File: config.mk
export PLATFORM = asap7
export DESIGN_NAME = alu_arbiter
export DESIGN_NICKNAME = d
export VERILOG_FILES = /design/src/rtl/alu_arbiter.sv
export SDC_FILE = /design/constraint.sdc
export NUM_CORES = 1
export LEC_CHECK = 0
export ABC_AREA = 1
export CAP_MARGIN = 0
export CORE_ASPECT_RATIO = 0.9
export CORE_MARGIN = 1.2
export CORE_UTILIZATION = 55
export CORNER = BC
export CTS_BUF_LIST = BUFx8_ASAP7_75t_R
export CTS_CLUSTER_DIAMETER = 25
export DETAILED_ROUTE_END_ITERATION = 8
export DONT_BUFFER_PORTS = 1
export HOLD_SLACK_MARGIN = 2.0
export PLACE_DENSITY = 0.73
export SLEW_MARGIN = 0
export SYNTH_ARGS = -nofsm -noshare
export SYNTH_HDL_FRONTEND = slang
export SYNTH_SLANG_ARGS = --single-unit
File: constraint.sdc
# times in ps, capacitances in fF
create_clock -name clk -period 700 [get_ports clk]
set_clock_uncertainty 10 [all_clocks]
set_input_delay 105 -clock clk [delete_from_list [all_inputs] [get_ports clk]]
set_output_delay 105 -clock clk [all_outputs]
set_load 2 [all_outputs]
File: src/rtl/alu_arbiter.sv
// Two-requester round-robin front end sharing a single registered ALU.
// Each operation is issued in IDLE, evaluated in EXEC and held in RESP until the consumer accepts it.

module alu_arbiter_alu #(
    parameter int WIDTH = 4
) (
    input  logic [WIDTH-1:0] i_a,
    input  logic [WIDTH-1:0] i_b,
    input  logic [3:0]       i_uc,
    output logic [WIDTH-1:0] o_result,
    output logic             o_n,
    output logic             o_z,
    output logic             o_c,
    output logic             o_v,
    output logic             o_err
);
    logic [WIDTH:0]     w_sum;
    logic [2*WIDTH-1:0] w_prod;

    always_comb begin
        o_result = '0;
        o_c      = 1'b0;
        o_v      = 1'b0;
        o_err    = 1'b0;
        w_sum    = '0;
        w_prod   = '0;
        case (i_uc)
            4'd0: begin
                w_sum    = {1'b0, i_a} + {1'b0, i_b};
                o_result = w_sum[WIDTH-1:0];
                o_c      = w_sum[WIDTH];
                o_v      = (i_a[WIDTH-1] == i_b[WIDTH-1]) && (o_result[WIDTH-1] != i_a[WIDTH-1]);
            end
            4'd1: begin
                o_result = i_a - i_b;
                o_c      = i_a < i_b;
                o_v      = (i_a[WIDTH-1] != i_b[WIDTH-1]) && (o_result[WIDTH-1] != i_a[WIDTH-1]);
            end
            4'd2: begin
                w_prod   = {{WIDTH{1'b0}}, i_a} * {{WIDTH{1'b0}}, i_b};
                o_result = w_prod[WIDTH-1:0];
                o_c      = |w_prod[2*WIDTH-1:WIDTH];
            end
            4'd3: begin
                if (i_b == '0) o_err = 1'b1;
                else           o_result = i_a / i_b;
            end
            4'd4: begin
                if (i_b == '0) o_err = 1'b1;
                else           o_result = i_a % i_b;
            end
            4'd5: o_result = i_a & i_b;
            4'd6: o_result = i_a | i_b;
            4'd7: o_result = i_a ^ i_b;
            4'd8: begin
                o_result = i_a << i_b;
                // carry flags any set bit of a pushed out of the top by the shift
                o_c      = |(i_a & ~({WIDTH{1'b1}} >> i_b));
            end
            default: o_err = 1'b1;
        endcase
        o_n = o_result[WIDTH-1];
        o_z = (o_result == '0);
    end
endmodule

module alu_arbiter #(
    parameter int WIDTH = 4
) (
    input  logic             clk,
    input  logic             rst_n,
    input  logic             r0_valid,
    input  logic             r1_valid,
    output logic             r0_ready,
    output logic             r1_ready,
    input  logic [WIDTH-1:0] r0_a,
    input  logic [WIDTH-1:0] r0_b,
    input  logic [WIDTH-1:0] r1_a,
    input  logic [WIDTH-1:0] r1_b,
    input  logic [3:0]       r0_uc,
    input  logic [3:0]       r1_uc,
    output logic             rsp_valid,
    input  logic             rsp_ready,
    output logic             rsp_id,
    output logic [WIDTH-1:0] rsp_result,
    output logic             rsp_n,
    output logic             rsp_z,
    output logic             rsp_c,
    output logic             rsp_v,
    output logic             rsp_err,
    output logic             busy
);
    typedef enum logic [1:0] {S_IDLE, S_EXEC, S_RESP} state_t;

    state_t           r_state;
    logic             r_prio;
    logic [WIDTH-1:0] r_a, r_b;
    logic [3:0]       r_uc;
    logic             r_id;
    logic             r_rsp_valid, r_rsp_id, r_n, r_z, r_c, r_v, r_err, r_busy;
    logic [WIDTH-1:0] r_result;

    logic             w_grant_id, w_take;
    logic [WIDTH-1:0] w_result;
    logic             w_n, w_z, w_c, w_v, w_err;

    // r_prio names the requester that wins when both are valid
    always_comb begin
        w_grant_id = (r0_valid && r1_valid) ? r_prio : r1_valid;
        w_take     = rst_n && (r_state == S_IDLE) && (r0_valid || r1_valid);
    end

    assign r0_ready = w_take && !w_grant_id;
    assign r1_ready = w_take &&  w_grant_id;

    alu_arbiter_alu #(.WIDTH(WIDTH)) u_alu (
        .i_a      (r_a),
        .i_b      (r_b),
        .i_uc     (r_uc),
        .o_result (w_result),
        .o_n      (w_n),
        .o_z      (w_z),
        .o_c      (w_c),
        .o_v      (w_v),
        .o_err    (w_err)
    );

    always_ff @(posedge clk or negedge rst_n) begin
        if (!rst_n) begin
            r_state     <= S_IDLE;
            r_prio      <= 1'b0;
            r_a         <= '0;
            r_b         <= '0;
            r_uc        <= '0;
            r_id        <= 1'b0;
            r_rsp_valid <= 1'b0;
            r_rsp_id    <= 1'b0;
            r_result    <= '0;
            r_n         <= 1'b0;
            r_z         <= 1'b0;
            r_c         <= 1'b0;
            r_v         <= 1'b0;
            r_err       <= 1'b0;
            r_busy      <= 1'b0;
        end else begin
            case (r_state)
                S_IDLE: begin
                    if (w_take) begin
                        r_a     <= w_grant_id ? r1_a  : r0_a;
                        r_b     <= w_grant_id ? r1_b  : r0_b;
                        r_uc    <= w_grant_id ? r1_uc : r0_uc;
                        r_id    <= w_grant_id;
                        r_prio  <= ~w_grant_id;
                        r_busy  <= 1'b1;
                        r_state <= S_EXEC;
                    end
                end
                S_EXEC: begin
                    r_result    <= w_result;
                    r_n         <= w_n;
                    r_z         <= w_z;
                    r_c         <= w_c;
                    r_v         <= w_v;
                    r_err       <= w_err;
                    r_rsp_id    <= r_id;
                    r_rsp_valid <= 1'b1;
                    r_state     <= S_RESP;
                end
                S_RESP: begin
                    if (rsp_ready) begin
                        r_rsp_valid <= 1'b0;
                        r_busy      <= 1'b0;
                        r_state     <= S_IDLE;
                    end
                end
                default: r_state <= S_IDLE;
            endcase
        end
    end

    assign rsp_valid  = r_rsp_valid;
    assign rsp_id     = r_rsp_id;
    assign rsp_result = r_result;
    assign rsp_n      = r_n;
    assign rsp_z      = r_z;
    assign rsp_c      = r_c;
    assign rsp_v      = r_v;
    assign rsp_err    = r_err;
    assign busy       = r_busy;
endmodule

==> results of run 1 <==
worst min path at each step:
stage | from | end | slack [ps] | cells after the start
2_1_floorplan | rsp_v | rsp_v | 27 | 1
3_3_place_gp | rsp_v | rsp_v | 28 | 1
3_5_place_dp | rsp_v | rsp_v | 28 | 1
4_1_cts | rsp_v | rsp_v | 29 | 1
5_1_grt | rsp_v | rsp_v | 30 | 1
6_report | rsp_v | rsp_v | 28 | 1
flip-flops by register name, summed over array words and instances, names as in the netlist, 2 cells and up:
register,count
rsp_result,3
r_a,4
r_state,2
r_b,4
r_uc,4
metal layers:
layer,global-route usage,part of all wire,vias up
M3,0.158,0.48,197
M1,-,-,1103
M7,0,0,-
M4,0.0297,0.11,19
M6,0,0,0
M5,0.0170,0.032,0
M2,0.194,0.37,1551
layout by cell type, fill, tap and decap left out:
cell         count
TIEHIx1         27
BUFx8            3
INVx1           52
AO21x1          29
XOR2x2           8
FAx1             4
NAND2x1         37
OR2x2            1
OA21x2           8
OR4x1            3
NAND3x1          6
AND2x2          12
NOR2x1          40
INVx2            7
AOI22x1          2
NOR3x2           1
AOI221x1         1
AOI21x1         24
AND4x1           1
OR5x1            1
NAND3x2          1
OAI21x1         16
XNOR2x2          1
AND3x1           9
OR4x2            1
AO32x1           4
NAND2x2          4
OA211x2          3
NOR2x2           1
AO221x1         15
AND5x1           1
DFFASRHQNx1     27
per-stage QoR:
stage | hold slack, ps | util
finish | 28.1 | 0.599
global route | 29.6 | 0.599
CTS | 28.6 | 0.599
detailed placement | 28.4 | 0.591
global placement | 28.3 | 0.591
floorplan | 26.9 | -
critical path, stage by stage (launching register included):
cell and delay (ps):
DFFASRHQNx1 88, INVx2 45, AOI221x1 31, NAND2x1 19, OAI21x1 16, INVx1 18, FAx1 52, NAND3x1 33
AOI21x1 21, NOR2x2 12, NOR2x1 10, AOI21x1 19, NAND2x1 11, AOI21x1 14, NAND2x1 9, OAI21x1 10
layout make-up:
class                   instances  area, um^2
inverters                      58        2.62
tie cells                      27        1.18
fillers                       382        28.0
clock inverters                 1      0.0583
well taps                      58        1.69
multi-input cells             234        25.5
flip-flops and latches         27        10.2
clock buffers                   3       0.525
logic make-up after synthesis:
family / share of synthesized area
adder cells (fa/ha/maj): 0.0205
other: 0.00110
XOR/XNOR: 0.0362
AND/OR/NAND/NOR: 0.293
buffers and inverters: 0.103
AO/OA/AOI/OAI: 0.289
flip-flops: 0.257
cells in the mapped netlist (all sizes together):
| library cell | number | area share |
|---|---|---|
| BUF | 16 | 0.037 |
| OAI21 | 16 | 0.047 |
| AOI221 | 1 | 0.0051 |
| OR5 | 1 | 0.0029 |
| INV | 58 | 0.066 |
| AND4 | 1 | 0.0026 |
| AOI21 | 24 | 0.070 |
| AND2 | 12 | 0.026 |
| AO221 | 15 | 0.055 |
| OR4 | 4 | 0.011 |
| NOR3 | 1 | 0.0073 |
| AO32 | 4 | 0.012 |
| XNOR2 | 1 | 0.0040 |
| NAND3 | 7 | 0.031 |
| OR2 | 1 | 0.0022 |
| NAND2 | 41 | 0.096 |
| OA211 | 3 | 0.0088 |
| AND3 | 9 | 0.020 |
| TIEHI | 1 | 0.0011 |
| AND5 | 1 | 0.0029 |
| AOI22 | 2 | 0.0073 |
| AO21 | 29 | 0.064 |
| OA21 | 8 | 0.020 |
| FA | 4 | 0.020 |
| NOR2 | 41 | 0.091 |
| XOR2 | 8 | 0.032 |
| DFFASRHQN | 27 | 0.26 |
==> metrics.txt, run 1 <==
status finished, final reports clean; Critical Path End Type flip-flop; TNS Setup 0 ps; CTS tree done; Initial Utilization 0.571; Worst R2R Path Depth 15; DP Wirelength 636 um; DRC marker count from the first detailed-route iteration 98; GP Congestion 0.567; worst-path fanout max 13; register bit total from synthesis 27; PortBufs 0; sequential area share after synthesis 0.257; row cnt 29; fin worst setup slack 259 ps; Post-DRT Antenna Nets 0; hold buffers post-CTS 0; Max-Cap Viols 0; Avg Vias per Cell 7.03; core area 69.8 um^2; Die Wd 11.4 um; Hold/Removal Path Class flip-flop to flip-flop; final instance area 41.8 um^2; routed length on M2 291 um; share of layout cells above drive strength 1 0.146; M3 Wirelength 372 um; placed cell count 404; max frequency 2.27 GHz; setup violators final 0; Setup crit end rsp_z; CP Class flip-flop to flip-flop; final non-filler cell total 408; cell count after synthesis 336; GR Overflow Total 0; Nets 384; root buf cell BUFx8; RR Startpoint r_b[1]; pre-CTS WS 266 ps; total CTS buffers 3; CP Data Required Time 712 ps; vias in the first global route 2,613; die span in y 10.5 um; worst rel slew slack 0.619; Reg2Reg Setup Slack 259 ps; post-CTS sizing 0; RSZ-0062 raised after global routing false; synthesized cell area 39.8 um^2; clock buffer depth 2; synth unique cells 35; CP startpoint kind flip-flop; Arr. time, crit path 454 ps; clock period minus worst slack 441 ps; DIE AREA 119 um^2; first-pass GRT wire length 1.27 mm; Pre-Repair DR Iteration Count 4; Avg WL per Cell 1.91 um; worst-skew pair later-pin latency 37 ps; Critical R2R Capture rsp_z; # diodes 0; CP startpoint r_b[1]; Avg Inst Size Synth 0.119 um^2; area grow syn2layout 4.87%; Total GRT Usage 0.0817; max-slew violations 0; WL M4 88 um; period utilisation layout 0.631; # DRC 0; Hold Vio Cnt, Final 0; Via Count 2,870; Clock transition at path regs 18 ps; Ports 43; Placed Instance Area 41.2 um^2; post-CTS setup buffers 0; CTS Sinks 27; htree depth 1; Yosys Warn Count 1; actual slew at the worst max-slew pin 122 ps; WL final 778 um; pin count of the biggest net entering global routing 29
Power of run 1 is not shown: default switching activity piles up to over one toggle a cycle in this logic, so the estimate is an artifact.
==> run 2: changes to the inputs <==
--- a/config.mk
+++ b/config.mk
@@ -16,7 +16,7 @@
 export DETAILED_ROUTE_END_ITERATION = 8
 export DONT_BUFFER_PORTS = 1
 export HOLD_SLACK_MARGIN = 2.0
-export PLACE_DENSITY = 0.73
+export PLACE_DENSITY = 0.76
 export SLEW_MARGIN = 0
 export SYNTH_ARGS = -nofsm -noshare
 export SYNTH_HDL_FRONTEND = slang
==> constraint.sdc (replaced) <==
# times in ps, capacitances in fF
create_clock -name clk -period 390 [get_ports clk]
set_clock_uncertainty 10 [all_clocks]
set_input_delay 58.5 -clock clk [delete_from_list [all_inputs] [get_ports clk]]
set_output_delay 58.5 -clock clk [all_outputs]
set_load 2 [all_outputs]
==> metrics.txt, run 2 (synthesis results as in run 1) <==
clock period minus worst slack 365 ps (-76.5 ps); multi-input combinational cell area 25.5 um^2 (unchanged); DIE AREA 119 um^2 (unchanged); TNS Setup 0 ps (unchanged); WL final 781 um (+0.39%); vias in the first global route 2,644 (+1.2%); Arr. time, crit path 378 ps (-76 ps); fin worst setup slack 25.0 ps (-234 ps); CTS tree done; worst-skew pair later-pin latency 37 ps (about the same); htree depth 1 (unchanged); first-pass GRT wire length 1.26 mm (-1.2%); status finished, final reports clean; GR Overflow Total 0 (unchanged); Hold Path Sink r_a[1]; Initial Utilization 0.571 (unchanged); period utilisation layout 0.936 (+0.305); power per cell area 28,800 mW/mm^2; Filler Cell Count 405 (+6.0%); highest metal used M5; total CTS buffers 3 (unchanged); Critical R2R Capture rsp_z; WHS 12.7 ps (-15.5 ps); worst rel slew slack 0.647 (+0.0282); M3 Wirelength 379 um (+1.9%); GP Congestion 0.591 (+4.2%); RR Startpoint r_b[2]; pre-CTS WS 27.2 ps (-239 ps); Peak VDD IR 6.83 mV; HP Start r1_a[1]; Comb power frac 0.760; CP startpoint kind flip-flop; most frequent cells in the layout 53 x INVx1, 40 x NOR2x1, 37 x NAND2x1; share of total power in the clock network 0.055; setup violators final 0 (unchanged); PortBufs 0 (unchanged); clock buffer depth 2 (unchanged); CTS Sinks 27 (unchanged); DP Wirelength 662 um (+4.1%); pin count of the biggest net entering global routing 28 (-3.4%); Sw Pwr 663 uW; Max-Cap Viols 0 (unchanged); share of layout cells above drive strength 1 0.167 (+0.0210); Hold Vio Cnt, Final 0 (unchanged); worst-path fanout max 6 (-7); Post-DRT Antenna Nets 0 (unchanged); actual slew at the worst max-slew pin 113 ps (-9.01 ps); max frequency 2.74 GHz (+21%); root buf cell BUFx8; area grow syn2layout 6.99%; Reg2Reg Setup Slack 25 ps (-234 ps); Critical Path End Type flip-flop; routed length on M2 271 um (-6.9%); CP Class flip-flop to flip-flop; Clock transition at path regs 16 ps (-2 ps); Nets 394 (+2.6%); most common cell after layout, fill and taps aside INVx1; die span in y 10.5 um (unchanged); Worst R2R Path Depth 15 (unchanged); leakage power 0.0221 uW; # diodes 0 (unchanged); FF/Latch Area 10.2 um^2 (unchanged); sequential power share 0.185; Total GRT Usage 0.0819 (+0.000210); WL M4 112 um (+27%); Avg Vias per Cell 6.86 (-2.5%); Die Wd 11.4 um (unchanged); Hold Path Depth 1 (unchanged); final instance area 42.6 um^2 (+2.0%); top flop regs r_a: 4 flops, r_b: 4 flops, r_uc: 4 flops; DRC marker count from the first detailed-route iteration 90 (-8.2%); Placed Instance Area 42.0 um^2 (+1.9%); Hold/Removal Path Class primary input to flip-flop; Sw Share 0.540; cell-internal power 565 uW; CP Data Required Time 403 ps (-309 ps); Via Count 2,866 (-0.14%); RSZ-0062 raised after global routing false; Avg WL per Cell 1.87 um (-2.0%); max-slew violations 0 (unchanged); # DRC 0 (unchanged); row cnt 29 (unchanged); core area 69.8 um^2 (unchanged); Pre-Repair DR Iteration Count 4 (unchanged); Ports 43 (unchanged)
==> run 2: cell count changes in the layout (fill, tap and decap cells not counted), sizes merged <==
cell	change
BUF	+10
==> run 2: per-layer routing <==
layer  vias to the layer above  track usage
M1                        1123            -
M2                        1526        0.182
M3                         197        0.166
M4                          20       0.0383
M5                           0       0.0118
M6                           0            0
M7                           -            0
==> run 2: through the flow <==
stage | power (uW) | instances | util
3_5_place_dp | 1160 | 413 | 0.602
3_3_place_gp | 1150 | 413 | 0.602
5_1_grt | 1280 | 418 | 0.611
4_1_cts | 1230 | 418 | 0.611
2_1_floorplan | 1090 | 362 | -
6_report | 1230 | 418 | 0.611
==> run 2: worst max path at each step <==
stage | from | to | slack, ps
floorplan | r_b[2] | rsp_z | 16
finish | r_b[2] | rsp_z | 25
CTS | r_b[2] | rsp_z | 25
global route | r_b[2] | rsp_z | 10
detailed placement | r_b[2] | rsp_z | 27
global placement | r_b[0] | rsp_z | 36
==> run 2: worst max-delay path: stages, from the launching register on <==
cell         delay (ps)
DFFASRHQNx1          50
NAND2x2              25
AOI221x1             25
NAND2x1              17
OAI21x1              15
INVx1                18
FAx1                 52
NAND3x1              32
AOI21x1              20
NOR2x2               12
NOR2x1                9
AOI21x1              20
AOI21x1              11
AOI21x1              14
NAND2x1              10
OAI21x1               9
==> run 2: cell type report <==
cell class | instances | share of cell area
multi-input combinational | 234 | 0.597
sequential | 27 | 0.240
inverter | 58 | 0.0616
tap | 58 | 0.0397
tie | 27 | 0.0277
timing repair buffer | 10 | 0.0202
clock buffer | 3 | 0.0123
clock inverter | 1 | 0.00103
==> run 2: power groups by stage <==
stage / sequential, uW / clock [uW] / combinational, uW
3_5_place_dp: 230 / 0 / 931
4_1_cts: 227 / 68.0 / 934
6_report: 227 / 67.4 / 933
5_1_grt: 231 / 70.8 / 975
2_1_floorplan: 206 / 0 / 887
3_3_place_gp: 229 / 0 / 921
==> run 2: repair_timing <==
action | in CTS | in global routing
hold buffers | 1 | 0
resized for setup | 0 | 0
endpoints found under the hold margin | 27 | 0
endpoints found under the setup margin | 0 | 0
setup buffers | 0 | 0
Note: power is estimated with default switching activity, not from simulation.
==> run 3: changes to the inputs <==
--- a/config.mk
+++ b/config.mk
@@ -5,7 +5,6 @@
 export SDC_FILE = /design/constraint.sdc
 export NUM_CORES = 1
 export LEC_CHECK = 0
-export ABC_AREA = 1
 export CAP_MARGIN = 0
 export CORE_ASPECT_RATIO = 0.9
 export CORE_MARGIN = 1.2
==> metrics.txt, run 3 <==
most common cell after layout, fill and taps aside INVx1; Max stage delay on crit path 45 ps (-7 ps); CP Cell Sequence INVx1, OA21x2, AO21x1, INVx1, FAx1, AND2x2, OA211x2, NOR3x2, AOI221x1, OA211x2, OA31x2, XNOR2x1, AO21x1, OAI22x1; row cnt 28 (-3.4%); Avg Vias per Cell 7.85 (+14%); Max-Cap Viols 0 (unchanged); ys async rst share 1.00 (unchanged); worst-skew pair later-pin latency 38 ps (about the same); register bit total from synthesis 27 (unchanged); Filler Cell Count 348 (-14%); period utilisation layout 0.939 (+0.00308); Via Count 2,920 (+1.9%); pin count of the biggest net entering global routing 28 (unchanged); Arr. time, crit path 380 ps (about the same); total CTS buffers 3 (unchanged); top flop regs r_a: 4 flops, r_b: 4 flops, r_uc: 4 flops; Die Wd 11.1 um (-2.5%); Util after Layout 0.612 (+0.000978); Critical Path End Type flip-flop; most frequent cells after synthesis 37 x INVx1, 27 x DFFASRHQNx1, 24 x AO21x1; synthesized cell area 37.4 um^2 (-6.1%); GR Overflow Total 0 (unchanged); sequential area share after synthesis 0.274 (+0.0167); CP startpoint kind flip-flop; share of layout cells above drive strength 1 0.288 (+0.121); CP Data Required Time 403 ps (about the same); Slowest-stage cell, CP DFFASRHQNx1; vias in the first global route 2,656 (+0.45%); Post-DRT Antenna Nets 0 (unchanged); max-slew violations 0 (unchanged); M3 Wirelength 375 um (-1.1%); post-CTS setup buffers 0 (unchanged); power per cell area 28,600 mW/mm^2 (-0.63%); Hold/Removal Path Class primary input to flip-flop; most frequent cells in the layout 37 x INVx1, 27 x DFFASRHQNx1, 27 x TIEHIx1; TNS Setup 0 ps (unchanged); CTS Sinks 27 (unchanged); cell count after synthesis 296 (-12%); DP Wirelength 635 um (-4.1%); actual slew at the worst max-slew pin 87.1 ps (-25.9 ps); Yosys Warn Count 1 (unchanged); Clock transition at path regs 20 ps (+3 ps); dominant cell type by area after synthesis DFFASRHQNx1; worst-path fanout max 5 (-1); status finished, final reports clean; root buf cell BUFx8; CTS tree done; worst rel slew slack 0.728 (+0.0810); hold buffers post-CTS 1 (unchanged); Ports 43 (unchanged); Initial Utilization 0.573 (+0.00161); CP top delay family compound AO/OA/AOI/OAI gates; first-pass GRT wire length 1.31 mm (+4.2%); post-CTS sizing 0 (unchanged); Comb power frac 0.739 (-0.021); CP Class flip-flop to flip-flop; Sw Share 0.471 (-0.0697); DRC marker count from the first detailed-route iteration 95 (+5.6%); Sw Pwr 538 uW (-19%); WL M4 130 um (+16%); Avg WL per Cell 2.17 um (+16%); # DRC 0 (unchanged); Nets 350 (-11%); clock period minus worst slack 366 ps (+1.20 ps); setup violators final 0 (unchanged); core area 65.3 um^2 (-6.4%); Pre-Repair DR Iteration Count 4 (unchanged); sequential power share 0.197 (+0.012); die span in y 10.2 um (-2.4%); WL final 807 um (+3.3%); synth top area cells DFFASRHQNx1 27%, AO21x1 5.6%, AO222x2 5.6%, XNOR2x2 5.1%, INVx1 4.3%; Avg Inst Size Synth 0.126 um^2 (+6.6%); CP bufs+invs 2 (+1); clock buffer depth 2 (unchanged); RSZ-0062 raised after global routing false; PortBufs 0 (unchanged); htree depth 1 (unchanged); most common cell in the netlist INVx1; leakage power 0.0213 uW (-3.4%); GP Congestion 0.595 (+0.64%); area grow syn2layout 6.86%; Total GRT Usage 0.0898 (+0.00784); Main synth FF type DFFASRHQNx1; # diodes 0 (unchanged); Peak VDD IR 6.05 mV (-11%); DIE AREA 113 um^2 (-4.8%); routed length on M2 281 um (+3.7%); Yosys top cell area share 0.274 (+0.0167); share of total power in the clock network 0.064 (+0.009); Hold Vio Cnt, Final 0 (unchanged); synth unique cells 40 (+14%); cell-internal power 606 uW (+7.3%); max frequency 2.73 GHz (-0.33%)
-- run 3: area by class of cell --
cell class              count  area, um^2  share of cell area
multi-input cells         209        23.7               0.593
flip-flops and latches     27        10.2               0.256
inverters                  39        1.74              0.0434
well taps                  56        1.63              0.0408
tie cells                  27        1.18              0.0295
repair buffers             10       0.860              0.0215
clock buffers               3       0.525              0.0131
clock inverters             1       0.102             0.00255
-- run 3: final timing paths --
| path | start | to | slack, ps | cells after the start |
|---|---|---|---|---|
| hold / removal | r1_a[3] | r_a[3] | 12 | 1 |
| setup / recovery | r_a[3] | rsp_z | 24 | 14 |
| hold reg to reg | busy | busy | 29 | 1 |
| setup reg to reg | r_a[3] | rsp_z | 24 | 14 |
| max in group asynchronous | rst_n | r_state[0] | 329 | 1 |
| min in group asynchronous | rst_n | rsp_result[2] | 24 | 1 |
-- run 3: worst reg2reg max path: stages (launching register included) --
cell and delay (ps):
DFFASRHQNx1 45, INVx1 19, OA21x2 22, AO21x1 21, INVx1 15, FAx1 28, AND2x2 23, OA211x2 32
NOR3x2 14, AOI221x1 26, OA211x2 36, OA31x2 19, XNOR2x1 15, AO21x1 18, OAI22x1 11
-- run 3: kinds of logic after synthesis --
kind of cell,share of synthesized area
buf+inv,0.0916
fa+ha+maj,0.0359
flops,0.274
compound gates,0.289
other cells,0.00117
simple gates,0.248
xor+xnor,0.0608
-- run 3: power groups by stage --
stage          logic (uW)  registers, uW  clock network, uW
5_1_grt               880            230               76.3
6_report              846            226               73.0
4_1_cts               842            226               73.9
2_1_floorplan         792            214                  0
3_5_place_dp          838            229                  0
3_3_place_gp          835            229                  0
-- run 3: per-layer routing --
| layer | track usage | part of all wire | vias up |
|---|---|---|---|
| M3 | 0.176 | 0.46 | 277 |
| M5 | 0.0187 | 0.024 | 0 |
| M4 | 0.0382 | 0.16 | 22 |
| M7 | 0 | 0 | - |
| M1 | - | - | 1067 |
| M2 | 0.204 | 0.35 | 1554 |
| M6 | 0 | 0 | 0 |
-- run 3: metrics by stage --
stage	total power, uW	setup slack, ps	instance area, um^2	cells	hold WS [ps]
after floorplan	1010	11.2	38.5	322	27.1
after global placement	1060	38.5	39.3	367	28.0
after detailed placement	1070	31.3	39.3	367	29.1
after CTS	1140	27.4	40.0	372	14.1
after global routing	1190	9.96	40.0	372	11.9
final	1140	23.8	40.0	372	12.4
